## src/rtl/rgb_led_pkg.sv

```systemverilog
// ---------------------------------------------------------------------------
// rgb_led_pkg
// Shared definitions for the PWM LED array: the global mode encoding and the
// pin-polarity helper used by every channel output register.
// ---------------------------------------------------------------------------
package rgb_led_pkg;

  // Global display mode, matches the 2-bit mode input encoding.
  typedef enum logic [1:0] {
    MODE_STEADY  = 2'd0,
    MODE_BLINK   = 2'd1,
    MODE_BREATHE = 2'd2,
    MODE_OFF     = 2'd3
  } mode_e;

  // Map a logical "lit" request onto the physical pin level.
  function automatic logic drive_pin(input logic lit, input logic active_low);
    return lit ^ active_low;
  endfunction

endpackage

```

## src/rtl/pwm_led_channel.sv

```systemverilog
// ---------------------------------------------------------------------------
// pwm_led_channel
// One LED channel: shadow/active duty registers, breathe-envelope scaling,
// PWM comparator and the registered pin driver.
// Ports:
//   clk, n_rst   clock, asynchronous active-low reset
//   load_i       capture level_i into the shadow duty register
//   boundary_i   last cycle of the PWM period; shadow becomes active
//   level_i      requested duty for this channel
//   mode_i       active global mode (already boundary-aligned)
//   blink_on_i   active blink phase (1 = on), boundary-aligned
//   env_i        active breathe envelope value, boundary-aligned
//   cnt_i        shared PWM counter
//   led_o        registered LED pin
// ---------------------------------------------------------------------------
module pwm_led_channel
  import rgb_led_pkg::*;
#(
  parameter int PWM_BITS   = 8,
  parameter bit ACTIVE_LOW = 1'b0
) (
  input  logic                clk,
  input  logic                n_rst,
  input  logic                load_i,
  input  logic                boundary_i,
  input  logic [PWM_BITS-1:0] level_i,
  input  mode_e               mode_i,
  input  logic                blink_on_i,
  input  logic [PWM_BITS-1:0] env_i,
  input  logic [PWM_BITS-1:0] cnt_i,
  output logic                led_o
);

  localparam int PW = 2 * PWM_BITS;

  logic [PWM_BITS-1:0] duty_sh_q, duty_sh_d;
  logic [PWM_BITS-1:0] duty_act_q, duty_act_d;
  logic                led_q, led_d;
  logic [PW-1:0]       prod_s;
  logic [PWM_BITS-1:0] scaled_s;
  logic [PWM_BITS-1:0] duty_s;

  // level*env + level == level*(env+1): env=MAX reproduces level exactly.
  assign prod_s   = PW'(duty_act_q) * PW'(env_i) + PW'(duty_act_q);
  assign scaled_s = PWM_BITS'(prod_s >> PWM_BITS);

  // Next-state for shadow/active duty and the effective duty for this period.
  always_comb begin
    duty_sh_d  = load_i ? level_i : duty_sh_q;
    // A load on the boundary cycle itself goes straight through to active.
    duty_act_d = boundary_i ? duty_sh_d : duty_act_q;
    case (mode_i)
      MODE_STEADY:  duty_s = duty_act_q;
      MODE_BLINK:   duty_s = blink_on_i ? duty_act_q : '0;
      MODE_BREATHE: duty_s = scaled_s;
      MODE_OFF:     duty_s = '0;
      default:      duty_s = '0;
    endcase
    led_d = drive_pin(cnt_i < duty_s, ACTIVE_LOW);
  end

  // Duty registers and pin register; pin resets to the unlit level.
  always_ff @(posedge clk or negedge n_rst) begin
    if (!n_rst) begin
      duty_sh_q  <= '0;
      duty_act_q <= '0;
      led_q      <= ACTIVE_LOW;
    end else begin
      duty_sh_q  <= duty_sh_d;
      duty_act_q <= duty_act_d;
      led_q      <= led_d;
    end
  end

  assign led_o = led_q;

endmodule

```

## src/rtl/pwm_led_array.sv

```systemverilog
// ---------------------------------------------------------------------------
// pwm_led_array
// NUM_CH PWM LED drivers sharing one period counter, with steady / blink /
// breathe / off global modes. Levels and mode are double-buffered and only
// switch at PWM period boundaries so the pins never see a partial period.
// Ports:
//   clk, n_rst     27 MHz clock, asynchronous active-low reset
//   mode           0 steady, 1 blink, 2 breathe, 3 off
//   level          channel i duty at [i*PWM_BITS +: PWM_BITS]
//   load           1-cycle strobe capturing level and mode
//   led            registered LED pins (polarity per ACTIVE_LOW)
//   period_start   registered pulse, high in the cycle after cnt==0
// ---------------------------------------------------------------------------
module pwm_led_array
  import rgb_led_pkg::*;
#(
  parameter int NUM_CH           = 3,
  parameter int PWM_BITS         = 8,
  parameter int BLINK_PERIOD     = 13_500_000,
  parameter int FADE_STEP_CYCLES = 105_000,
  parameter bit ACTIVE_LOW       = 1'b0
) (
  input  logic                       clk,
  input  logic                       n_rst,
  input  logic [1:0]                 mode,
  input  logic [NUM_CH*PWM_BITS-1:0] level,
  input  logic                       load,
  output logic [NUM_CH-1:0]          led,
  output logic                       period_start
);

  localparam logic [PWM_BITS-1:0] MAX_V    = PWM_BITS'((2 ** PWM_BITS) - 1);
  localparam logic [PWM_BITS-1:0] CNT_LAST = MAX_V - PWM_BITS'(1);
  localparam int BW = (BLINK_PERIOD > 1) ? $clog2(BLINK_PERIOD) : 1;
  localparam int FW = (FADE_STEP_CYCLES > 1) ? $clog2(FADE_STEP_CYCLES) : 1;
  localparam logic [BW-1:0] BLINK_LAST = BW'(BLINK_PERIOD - 1);
  localparam logic [FW-1:0] FADE_LAST  = FW'(FADE_STEP_CYCLES - 1);

  logic [PWM_BITS-1:0] cnt_q, cnt_d;
  mode_e               mode_sh_q, mode_sh_d;
  mode_e               mode_act_q, mode_act_d;
  logic [BW-1:0]       blink_tmr_q, blink_tmr_d;
  logic                blink_ph_q, blink_ph_d;
  logic                blink_app_q, blink_app_d;
  logic [FW-1:0]       fade_tmr_q, fade_tmr_d;
  logic [PWM_BITS-1:0] env_q, env_d;
  logic                env_up_q, env_up_d;
  logic [PWM_BITS-1:0] env_app_q, env_app_d;
  logic                period_start_q, period_start_d;
  logic                boundary_s;
  logic                mode_chg_s;

  assign boundary_s = (cnt_q == CNT_LAST);
  assign mode_chg_s = boundary_s && (mode_sh_d != mode_act_q);

  // Next-state for counter, mode buffers, blink and breathe timers.
  always_comb begin
    cnt_d          = boundary_s ? '0 : cnt_q + PWM_BITS'(1);
    mode_sh_d      = load ? mode_e'(mode) : mode_sh_q;
    mode_act_d     = boundary_s ? mode_sh_d : mode_act_q;
    period_start_d = (cnt_q == '0);

    // Blink timer free-runs only while blink is active; otherwise parked at
    // zero with the phase "on" so entering blink always starts lit.
    blink_tmr_d = '0;
    blink_ph_d  = 1'b1;
    if (mode_chg_s || (mode_act_q != MODE_BLINK)) begin
      blink_tmr_d = '0;
      blink_ph_d  = 1'b1;
    end else if (blink_tmr_q == BLINK_LAST) begin
      blink_tmr_d = '0;
      blink_ph_d  = ~blink_ph_q;
    end else begin
      blink_tmr_d = blink_tmr_q + BW'(1);
      blink_ph_d  = blink_ph_q;
    end

    // Triangular envelope: direction flips on reaching MAX or 0, so both
    // extremes are held for exactly one step.
    fade_tmr_d = '0;
    env_d      = '0;
    env_up_d   = 1'b1;
    if (mode_chg_s || (mode_act_q != MODE_BREATHE)) begin
      fade_tmr_d = '0;
      env_d      = '0;
      env_up_d   = 1'b1;
    end else if (fade_tmr_q == FADE_LAST) begin
      fade_tmr_d = '0;
      if (env_up_q) begin
        env_d    = env_q + PWM_BITS'(1);
        env_up_d = (env_q != CNT_LAST);
      end else begin
        env_d    = env_q - PWM_BITS'(1);
        env_up_d = (env_q == PWM_BITS'(1));
      end
    end else begin
      fade_tmr_d = fade_tmr_q + FW'(1);
      env_d      = env_q;
      env_up_d   = env_up_q;
    end

    // Phase and envelope reach the channels only at boundaries, so a period
    // is always rendered with one duty value.
    if (mode_chg_s) begin
      blink_app_d = 1'b1;
      env_app_d   = '0;
    end else if (boundary_s) begin
      blink_app_d = blink_ph_q;
      env_app_d   = env_q;
    end else begin
      blink_app_d = blink_app_q;
      env_app_d   = env_app_q;
    end
  end

  // Shared timing state; modes reset to off.
  always_ff @(posedge clk or negedge n_rst) begin
    if (!n_rst) begin
      cnt_q          <= '0;
      mode_sh_q      <= MODE_OFF;
      mode_act_q     <= MODE_OFF;
      blink_tmr_q    <= '0;
      blink_ph_q     <= 1'b1;
      blink_app_q    <= 1'b1;
      fade_tmr_q     <= '0;
      env_q          <= '0;
      env_up_q       <= 1'b1;
      env_app_q      <= '0;
      period_start_q <= 1'b0;
    end else begin
      cnt_q          <= cnt_d;
      mode_sh_q      <= mode_sh_d;
      mode_act_q     <= mode_act_d;
      blink_tmr_q    <= blink_tmr_d;
      blink_ph_q     <= blink_ph_d;
      blink_app_q    <= blink_app_d;
      fade_tmr_q     <= fade_tmr_d;
      env_q          <= env_d;
      env_up_q       <= env_up_d;
      env_app_q      <= env_app_d;
      period_start_q <= period_start_d;
    end
  end

  assign period_start = period_start_q;

  for (genvar i = 0; i < NUM_CH; i++) begin : g_ch
    pwm_led_channel #(
      .PWM_BITS   (PWM_BITS),
      .ACTIVE_LOW (ACTIVE_LOW)
    ) u_ch (
      .clk        (clk),
      .n_rst      (n_rst),
      .load_i     (load),
      .boundary_i (boundary_s),
      .level_i    (level[i*PWM_BITS +: PWM_BITS]),
      .mode_i     (mode_act_q),
      .blink_on_i (blink_app_q),
      .env_i      (env_app_q),
      .cnt_i      (cnt_q),
      .led_o      (led[i])
    );
  end

endmodule

```

## config.mk

```make
export PLATFORM = ihp-sg13g2
export DESIGN_NAME = pwm_led_array
export DESIGN_NICKNAME = d
export VERILOG_FILES = /design/src/rtl/rgb_led_pkg.sv /design/src/rtl/pwm_led_channel.sv /design/src/rtl/pwm_led_array.sv
export SDC_FILE = /design/constraint.sdc
export NUM_CORES = 1
export LEC_CHECK = 0
export BUFFER_PORTS_ARGS = -buffer_cell sg13g2_buf_2
export CORE_AREA = 18 18 188 276
export CTS_CLUSTER_DIAMETER = 80
export CTS_CLUSTER_SIZE = 4
export DETAILED_ROUTE_END_ITERATION = 10
export DIE_AREA = 0 0 206 294
export PLACE_DENSITY = 0.9
export SETUP_SLACK_MARGIN = 0.5
export SYNTH_ARGS = -nofsm -noshare
export SYNTH_HDL_FRONTEND = slang
export SYNTH_SLANG_ARGS = --single-unit
```

## constraint.sdc

```tcl
create_clock -name clk -period 2.7 [get_ports clk]
set_input_delay 0.54 -clock clk [delete_from_list [all_inputs] [get_ports clk]]
set_output_delay 0.54 -clock clk [all_outputs]
set_load 0.01 [all_outputs]
```

==> results of run 1 <==
[final cells by class]
| type | instances | share of cell area [%] |
|---|---|---|
| Multi-Input combinational cell | 1627 | 54.0 |
| Inverter | 79 | 1.38 |
| Timing Repair Buffer | 775 | 20.4 |
| Sequential cell | 124 | 19.4 |
| Clock buffer | 49 | 4.79 |
| Clock inverter | 4 | 0.0694 |
[report_power, final]
part,internal [mW],switching (mW)
Sequential,2.53,0.0350
Clock,1.76,0.903
Combinational,0.186,0.283
Total,4.48,1.22
[cells in the final DEF (no fill, tap or decap), types with 61 or more instances in the layout]
cell | netlist | layout
nand2_1 | 271 | 260
xor2_1 | 90 | 90
o21ai_1 | 157 | 157
nor2_1 | 204 | 195
a22oi_1 | 61 | 61
dfrbpq_1 | 124 | 114
inv_1 | 79 | 82
buf_2 | 46 | 123
a21oi_1 | 110 | 102
xnor2_1 | 211 | 211
buf_1 | 123 | 617
and2_1 | 69 | 67
[flip-flops by register name, summed over array words and instances, names as in the netlist]
signal and flops:
blink_app_q 1, blink_ph_q 1, blink_tmr_q 24, cnt_q 8, env_app_q 8, env_q 8
env_up_q 1, fade_tmr_q 17, g_ch.u_ch.duty_act_q 24, g_ch.u_ch.duty_sh_q 24, g_ch.u_ch.led_o 3, mode_act_q 2
mode_sh_q 2, period_start 1
[logic make-up (layout without fill, tap and decap cells)]
kind of cell    after synthesis  in the layout
simple gates                870            870
compound gates              408            408
xor+xnor                    301            301
buf+inv                     286            907
flops                       124            124
mux                          48             48
[what timing repair did]
action	4_1_cts	5_1_grt
setup buffers	49	34
gates resized for setup	46	34
hold buffers	0	0
pin swaps	65	69
endpoints found under the setup margin	4	43
[metal layers]
layer,wire length (um),vias to the layer above,GRT usage [%]
Metal1,-,8096,-
Metal2,37000,8996,48.0
Metal3,27100,3133,17.9
Metal4,28600,302,12.8
Metal5,895,-,0.00581
[per-stage QoR]
step / setup TNS, ns / hold WS, ns / power (mW) / cell area, um^2 / worst slack, ns
2_1_floorplan: -0.431 / 0.269 / 2.80 / 25400 / -0.230
3_3_place_gp: -1.37 / 0.280 / 2.93 / 28800 / -0.539
3_5_place_dp: -2.12 / 0.290 / 2.96 / 28800 / -0.760
4_1_cts: -2.14 / 0.298 / 5.53 / 31000 / -0.769
5_1_grt: -3.79 / 0.313 / 5.77 / 31400 / -1.38
6_report: -3.23 / 0.303 / 5.70 / 31400 / -1.21
[how the worst min path moves through the flow]
| stage | from | endpoint | slack (ns) | depth (start not counted) |
|---|---|---|---|---|
| finish | fade_tmr_q[0] | fade_tmr_q[0] | 0.30 | 1 |
| global route | level[10] | g_ch[1].u_ch.duty_sh_q[2] | 0.31 | 2 |
| CTS | fade_tmr_q[0] | fade_tmr_q[0] | 0.30 | 1 |
| detailed placement | blink_tmr_q[0] | blink_tmr_q[0] | 0.29 | 1 |
| global placement | fade_tmr_q[0] | fade_tmr_q[0] | 0.28 | 1 |
| floorplan | fade_tmr_q[0] | fade_tmr_q[0] | 0.27 | 1 |
==> impl_metrics.ini, run 1 <==
[worst_setup_path]
max_stage_delay_ns = 0.27
cp_cell_sequence = buf_1 > buf_2 > nand2_1 > xnor2_1 > xnor2_1 > buf_1 > xnor2_1 > o21ai_1 > xor2_1 > xnor2_1 > buf_2 > o21ai_1 > nand4_1 > nand4_1 > nor2_1 > buf_1 > xor2_1 > a22oi_1 > inv_1 > a221oi_1 > nand3b_1 > a21oi_1
rrSetupSlack_ns = -1.21
start_kind = register
crit_family = XOR/XNOR gates
end_kind = register
cp.arrival_ns = 4.15
cp.buffers_inverters = 6
worstSetupStartpoint = env_app_q[6]
r2r_start = env_app_q[6]
worst-path-max-fanout = 7
cp_slowest_cell = dfrbpq_1
reg2reg_depth = 22
cp_common_cell = xnor2_1
r2r_end = g_ch[0].u_ch.led_o
cp.depth = 22
crit_required_ns = 2.94
cp-endpoint = g_ch[0].u_ch.led_o
crit_type = reg2reg

[yosys]
synth-compound-area-share_pct = 16.5
synth_cell_types = 35
synth-seq-cells = 124
muxShareOfSynthArea_pct = 3.45
ys_warn_count = 1
syn_area_per_cell_um2 = 12.4
synth_area_leader_cell = dfrbpq_1
synthCells = 2037
seq_area_frac_synth_pct = 24.1
synth_top_area_share_pct = 24.1
synth_common_cells = nand2_1, xnor2_1, nor2_1, o21ai_1, dfrbpq_1
netlist_top_cells_area = dfrbpq_1, xnor2_1, nand2_1
synth_ff_type = dfrbpq_1
synthSimpleGateAreaFrac_pct = 29.1
synth-xor-area-share_pct = 17.3
synth_most_common_cell = nand2_1
syn-num-nets = 2066
synth_comb_area_leader = simple AND/OR/NAND/NOR gates
syn_area_um2 = 25300

[power]
peakVddDrop_uv = 9990
p_leak_nw = 1050
pwr_density_cell_nw_per_um2 = 182

[global_route]
grt_pass1_vias = 17600
grt-ovfl-total = 0
antenna_found_initial = 0
grt_use_total_pct = 18.4
grt_first_pass_wirelength_um = 127000
grt_max_degree = 17

[sta]
setup_viol = 3
hold_viol_final = 0
fmax_ghz = 0.256
final-max-slew-violation-count = 0
timing.slew.headroom_pct = 81.9
fin_crit_ns = 3.91
fin_crit_sh_pct = 145
tightest_slew_ns = 0.453
skew_ns = 0.0362
rsz0062_at_grt = yes
postLayoutSetupSlackWorst_ns = -1.21
drv_fanout = 1

[clock_tree]
numClockSinks = 124
clock_path_buffers = 3
clk_pin_slew_ns = 0.04
tritoncts = done
h-tree-depth = 5
cts_root_buf = buf_8
cts_inserted_buffers = 49
clk_latency_ns = 0.40

[routing]
wl_um = 93600
wl_per_cell_um = 35.2
dr.pass1.iters = 10
vias = 20500
drt_first_iter_violations = 3091
ant_nets = 0
drc = 0
via_per_inst = 7.72

[cells_and_area]
fill_cells = 1719
drive_gt1_share_pct = 10.0
syn_to_final_growth_pct = 24.3
postLayoutCoreUtil_pct = 72.1
regArea_um2 = 6090
diodes = 0
fin_nets = 2685
multiInputGateArea_um2 = 16900
stdcell_count = 2658

[placement]
post-place-cells = 2522
gp_congestion = 0.489
hpwl_um = 49700
portBuffers = 32

[die]
rows = 68
die_x_um = 206
die_area_um2 = 60600
taps = 0
start_util_pct = 58.0
core-area_um2 = 43600
io_pins = 33
die_h_um = 294

[outcome]
violations = fanout limit, setup timing
status = finished with violations

[hold_path]
hold_path_class = reg2reg

[flow_run]
maxCapViolations = 0
Power figures use the tool's default switching activity.
==> run 2: changes to the inputs <==
--- a/config.mk
+++ b/config.mk
@@ -6,11 +6,13 @@
 export NUM_CORES = 1
 export LEC_CHECK = 0
 export BUFFER_PORTS_ARGS = -buffer_cell sg13g2_buf_2
-export CORE_AREA = 18 18 188 276
+export CELL_PAD_IN_SITES_DETAIL_PLACEMENT = 2
+export CELL_PAD_IN_SITES_GLOBAL_PLACEMENT = 2
+export CORE_AREA = 18 18 233 342
 export CTS_CLUSTER_DIAMETER = 80
 export CTS_CLUSTER_SIZE = 4
 export DETAILED_ROUTE_END_ITERATION = 10
-export DIE_AREA = 0 0 206 294
+export DIE_AREA = 0 0 251 360
 export PLACE_DENSITY = 0.9
 export SETUP_SLACK_MARGIN = 0.5
 export SYNTH_ARGS = -nofsm -noshare
==> run 2 against run 1 <==
  * Global-route usage up 1.2 points
  * Critical endpoint unchanged
  * Final area up 7.1%
  * Via count up 9.9%
  * Flip-flop and latch count unchanged
  * The flow still finishes with violations (fanout limit, setup timing)
  * Clock-buffer cell count unchanged
==> impl_metrics.ini, run 2 (synthesis gave the netlist of run 1 again) <==
[outcome]
status = finished with violations
violations = fanout limit, setup timing

[routing]
drc = 0
dr.pass1.iters = 5
ant_nets = 0
wl_um = 151000
via_per_inst = 8.12
wl_per_cell_um = 54.2
drt_first_iter_violations = 3231
vias = 22600

[hold_path]
hold_path_class = reg2reg
min_from = blink_tmr_q[0]
hold_depth = 1
hold_end = blink_tmr_q[0]

[sta]
setup_viol = 21
hold_viol_final = 0
setup_tns_ns = -6.66
fin_crit_ns = 4.47
rsz0062_at_grt = yes
fmax_ghz = 0.223
final-max-slew-violation-count = 0
tightest_slew_ns = 0.616
fin_crit_sh_pct = 166
drv_fanout = 1
timing.slew.headroom_pct = 75.4
postLayoutSetupSlackWorst_ns = -1.77
skew_ns = 0.0627

[power]
p_comb_share_pct = 8.2
pwr-share-clk_pct = 54.3
p_leak_nw = 2390
power.internal_mw = 5.38
peakVddDrop_uv = 7340
switching_share_pct = 22.0
pwr_density_cell_nw_per_um2 = 205
p_sw_mw = 1.52
p_total_mw = 6.90
p_seq_share_pct = 37.5

[die]
die_area_um2 = 90400
taps = 0
die_h_um = 360
io_pins = 33
core-area_um2 = 68900
die_x_um = 251
rows = 85
start_util_pct = 36.6

[cells_and_area]
drive_gt1_share_pct = 14.1
multiInputGateArea_um2 = 17100
final_cell_mix = buf_1, nand2_1, xnor2_1
diodes = 0
fin_nets = 2804
syn_to_final_growth_pct = 33.1
post-route-cell-area_um2 = 33600
final_common_cell = buf_1
regArea_um2 = 6110
largestRegisters = blink_tmr_q x24, g_ch.u_ch.duty_act_q x24, g_ch.u_ch.duty_sh_q x24
fill_cells = 4619
postLayoutCoreUtil_pct = 48.8

[worst_setup_path]
crit_type = reg2reg
r2r_end = g_ch[0].u_ch.led_o
r2r_start = env_app_q[3]
cp.buffers_inverters = 11
reg2reg_depth = 30
cp.arrival_ns = 4.62
cp_slowest_cell = a221oi_1
start_kind = register
worst-path-max-fanout = 6
end_kind = register
max_stage_delay_ns = 0.25
cp.depth = 30
rrSetupSlack_ns = -1.77
crit_family = buffers and inverters
crit_required_ns = 2.85

[placement]
postPlaceCellArea_um2 = 29000
hpwl_um = 79100
gp_congestion = 0.479
portBuffers = 32

[clock_tree]
clk_pin_slew_ns = 0.02
h-tree-depth = 5
numClockSinks = 124
cts_root_buf = buf_16
cts_inserted_buffers = 49
clk_latency_ns = 0.33
clock_path_buffers = 3
tritoncts = done

[global_route]
grt_first_pass_wirelength_um = 192000
grt_use_total_pct = 19.6
grt-ovfl-total = 0
grt_max_degree = 17
antenna_found_initial = 1
grt_pass1_vias = 20600

[flow_run]
maxCapViolations = 0
[run 2: cell count changes in the layout (fill, tap and decap cells not counted), moves of 20 or more]
| cell | change |
|---|---|
| buf_1 | +45 |
| buf_2 | +45 |
| buf_16 | +34 |
| nand2_1 | -24 |
| nand2_2 | +24 |
| buf_8 | -20 |
[run 2: cell type report]
| cell class | count | area share, % |
|---|---|---|
| sequential | 124 | 18.2 |
| timing repair buffer | 894 | 22.9 |
| inverter | 79 | 1.29 |
| clock buffer | 49 | 6.61 |
| clock inverter | 4 | 0.0648 |
| multi-input combinational | 1627 | 51.0 |
[run 2: worst reg2reg max path, delay by kind of cell (launching register included)]
| kind | cells | stage delay (ns) |
|---|---|---|
| buffers and inverters | 11 | 1.33 |
| AND/OR/NAND/NOR | 8 | 1.10 |
| XOR/XNOR | 3 | 0.50 |
| flip-flops | 1 | 0.22 |
| AO/OA/AOI/OAI | 8 | 1.12 |
[run 2: stage by stage]
stage / worst slack [ns] / std cells / hold WS, ns
5_1_grt: -1.97 / 2777 / 0.277
2_1_floorplan: -0.230 / 2037 / 0.269
6_report: -1.77 / 2777 / 0.319
3_5_place_dp: -1.44 / 2544 / 0.312
3_3_place_gp: -0.599 / 2543 / 0.280
4_1_cts: -1.21 / 2715 / 0.267
[run 2: timing repair]
item	in CTS	in global routing
gates cloned	0	0
hold buffers	0	0
pin swaps	146	115
endpoints found under the setup margin	72	65
setup buffers	118	62
resized for setup	134	61
[run 2: power groups by stage]
stage | clock network [mW] | registers (mW) | logic (mW)
3_3_place_gp | 0 | 2.58 | 0.371
6_report | 3.75 | 2.59 | 0.567
5_1_grt | 3.85 | 2.59 | 0.582
3_5_place_dp | 0 | 2.58 | 0.421
2_1_floorplan | 0 | 2.56 | 0.239
4_1_cts | 3.65 | 2.58 | 0.483
[run 2: how the worst max path moves through the flow]
stage | to | slack, ns | from
6_report | g_ch[0].u_ch.led_o | -1.77 | env_app_q[3]
5_1_grt | g_ch[2].u_ch.led_o | -1.97 | env_app_q[3]
3_5_place_dp | g_ch[0].u_ch.led_o | -1.44 | env_app_q[4]
4_1_cts | g_ch[1].u_ch.led_o | -1.21 | env_app_q[2]
3_3_place_gp | g_ch[2].u_ch.led_o | -0.60 | env_app_q[3]
2_1_floorplan | g_ch[1].u_ch.led_o | -0.23 | env_app_q[1]
[run 2: per-layer routing]
layer   track usage [%]  up-vias  share of wire [%]  wire (um)
Metal1                -     8317                  -          -
Metal2             49.6    11300                 44      66000
Metal3             24.7     2747                 35      52400
Metal4             7.09      226                 20      30700
Metal5           0.0155        -               0.92       1390
==> run 3: changes to the inputs <==
--- a/config.mk
+++ b/config.mk
@@ -5,15 +5,15 @@
 export SDC_FILE = /design/constraint.sdc
 export NUM_CORES = 1
 export LEC_CHECK = 0
-export BUFFER_PORTS_ARGS = -buffer_cell sg13g2_buf_2
 export CELL_PAD_IN_SITES_DETAIL_PLACEMENT = 2
 export CELL_PAD_IN_SITES_GLOBAL_PLACEMENT = 2
-export CORE_AREA = 18 18 233 342
+export CORE_AREA = 18 18 230 338
 export CTS_CLUSTER_DIAMETER = 80
 export CTS_CLUSTER_SIZE = 4
 export DETAILED_ROUTE_END_ITERATION = 10
-export DIE_AREA = 0 0 251 360
-export PLACE_DENSITY = 0.9
+export DIE_AREA = 0 0 248 356
+export DONT_BUFFER_PORTS = 1
+export PLACE_DENSITY = 0.91
 export SETUP_SLACK_MARGIN = 0.5
 export SYNTH_ARGS = -nofsm -noshare
 export SYNTH_HDL_FRONTEND = slang
==> run 3 against run 2 <==
  * The flow still finishes with violations (fanout limit, setup timing)
  * Power up 0.28%
  * Critical path depth is 3 lower
  * Final area decreased by 2.1%
  * Flip-flop and latch count unchanged
==> impl_metrics.ini, run 3 (synthesis gave the netlist of run 1 again) <==
[cells_and_area]
syn_to_final_growth_pct = 30.2
largestRegisters = blink_tmr_q x24, g_ch.u_ch.duty_act_q x24, g_ch.u_ch.duty_sh_q x24
drive_gt1_share_pct = 12.6
fin_nets = 2712
final_cell_mix = buf_1, nand2_1, xnor2_1
fill_cells = 4502
final_common_cell = buf_1
stdcell_count = 2687

[outcome]
violations = fanout limit, setup timing
status = finished with violations

[worst_setup_path]
max_stage_delay_ns = 0.28
crit_required_ns = 2.87
start_kind = register
worst-path-max-fanout = 8
cp_slowest_cell = a221oi_1
r2r_start = env_app_q[3]
reg2reg_depth = 27
r2r_end = g_ch[1].u_ch.led_o
rrSetupSlack_ns = -1.77
worstSetupStartpoint = env_app_q[3]
end_kind = register
cp.arrival_ns = 4.64
cp.buffers_inverters = 7
crit_family = compound AO/OA/AOI/OAI gates
cp_common_cell = o21ai_1
crit_type = reg2reg

[placement]
hpwl_um = 76300
gp_congestion = 0.483
post-place-cells = 2473
portBuffers = 0

[routing]
dr.pass1.iters = 5
via_per_inst = 8.36
metal3_length_um = 56800
wl_um = 154000
wl_metal4_um = 30700
wl_per_cell_um = 57.5
ant_nets = 0
wirelength_metal2_um = 65100
drc = 0
drt_first_iter_violations = 3234
vias = 22500

[sta]
skew_ns = 0.0198
tightest_slew_ns = 0.586
hold_viol_final = 0
drv_fanout = 1
fmax_ghz = 0.224
final-max-slew-violation-count = 0
setup_viol = 28
timing.slew.headroom_pct = 76.6
fin_crit_ns = 4.47
holdWs_ns = 0.330
rsz0062_at_grt = yes
fin_crit_sh_pct = 165
postLayoutSetupSlackWorst_ns = -1.77

[clock_tree]
clock_path_buffers = 3
clk_latency_ns = 0.32
cts_hold_buf = 0
cts_inserted_buffers = 49
tritoncts = done
h-tree-depth = 5
cts_root_buf = buf_16
clk_pin_slew_ns = 0.03
numClockSinks = 124

[global_route]
grt_use_total_pct = 20.5
grt-ovfl-total = 0
grt_pass1_vias = 20200
antenna_found_initial = 0
grt_first_pass_wirelength_um = 194000
grt_max_degree = 125

[power]
pwr_density_cell_nw_per_um2 = 210
peakVddDrop_uv = 8250
p_leak_nw = 2320

[die]
io_pins = 33
taps = 0
core-area_um2 = 67200
die_h_um = 356
rows = 84
die_area_um2 = 88300
die_x_um = 248
start_util_pct = 37.6

[hold_path]
hold_path_class = reg2reg
hold_depth = 1
min_from = g_ch[2].u_ch.duty_sh_q[2]
hold_end = g_ch[2].u_ch.duty_sh_q[2]

[flow_run]
maxCapViolations = 0
run 3: cell count changes in the layout (fill, tap and decap cells not counted), moves of 4 or more:
cell      before  now
nand2_2       35   21
nor2_1       187  183
dfrbpq_1     106  112
a21oi_1       99   91
nor2_2        18   22
buf_4         22   17
buf_8         39   47
buf_1        662  614
dfrbpq_2      18   12
nand2_1      236  250
buf_2        168  123
a21oi_2       14   22
run 3: repair_timing:
item / CTS / global route
setup buffers: 111 / 48
pin swaps: 116 / 89
endpoints found under the setup margin: 79 / 87
cloned: 0 / 0
resized for setup: 77 / 63
run 3: layout make-up:
| type | instances | area, um^2 | share of cell area, % |
|---|---|---|---|
| clock buffers | 49 | 2220 | 6.76 |
| diodes | 2 | 10.9 | 0.0331 |
| repair buffers | 802 | 6970 | 21.2 |
| multi-input cells | 1627 | 17100 | 52.1 |
| clock inverters | 4 | 21.8 | 0.0662 |
| inverters | 79 | 430 | 1.31 |
| flip-flops and latches | 124 | 6100 | 18.5 |
run 3: worst max-delay path by stage:
stage | to | slack, ns | depth (start not counted)
6_report | g_ch[1].u_ch.led_o | -1.77 | 27
2_1_floorplan | g_ch[1].u_ch.led_o | -0.23 | 24
3_3_place_gp | g_ch[1].u_ch.led_o | -0.58 | 23
5_1_grt | g_ch[1].u_ch.led_o | -1.77 | 25
3_5_place_dp | g_ch[0].u_ch.led_o | -1.24 | 22
4_1_cts | g_ch[1].u_ch.led_o | -1.11 | 21
run 3: power breakdown:
group	internal, mW	switching (mW)
clock	2.64	1.19
combinational	0.188	0.326
sequential	2.54	0.0460
run 3: worst register-to-register path, stage by stage (launching register included):
cell and delay (ns):
dfrbpq_2 0.21, buf_8 0.11, buf_1 0.08, buf_2 0.10, nand2_1 0.17, xnor2_1 0.19
xnor2_1 0.21, xor2_1 0.26, xnor2_1 0.22, buf_2 0.14, xor2_1 0.14, buf_2 0.14
and2_1 0.12, o21ai_1 0.15, buf_1 0.11, o21ai_1 0.11, o21ai_1 0.07, buf_2 0.10
a21o_2 0.19, nand4_1 0.09, nand4_1 0.17, a221oi_1 0.28, nand3_1 0.22, a21o_1 0.19
a21oi_2 0.15, o21ai_1 0.19, a21oi_2 0.13, o21ai_1 0.09
run 3: stage by stage:
stage / power (mW) / area (um^2) / worst slack (ns) / TNS [ns] / utilization (%)
2_1_floorplan: 2.80 / 25400 / -0.230 / -0.431 / -
3_3_place_gp: 2.90 / 28700 / -0.576 / -1.48 / 42.6
3_5_place_dp: 2.95 / 28700 / -1.24 / -3.33 / 42.6
4_1_cts: 6.71 / 32200 / -1.11 / -3.06 / 47.9
5_1_grt: 6.99 / 32900 / -1.77 / -8.15 / 48.9
6_report: 6.92 / 32900 / -1.77 / -8.47 / 48.9
run 3: metal layers:
| metal | share of wire, % | track usage, % | vias to the layer above |
|---|---|---|---|
| Metal5 | 1.1 | 0.321 | - |
| Metal4 | 20 | 7.25 | 193 |
| Metal3 | 37 | 26.4 | 2872 |
| Metal2 | 42 | 51.5 | 11300 |
| Metal1 | - | - | 8132 |
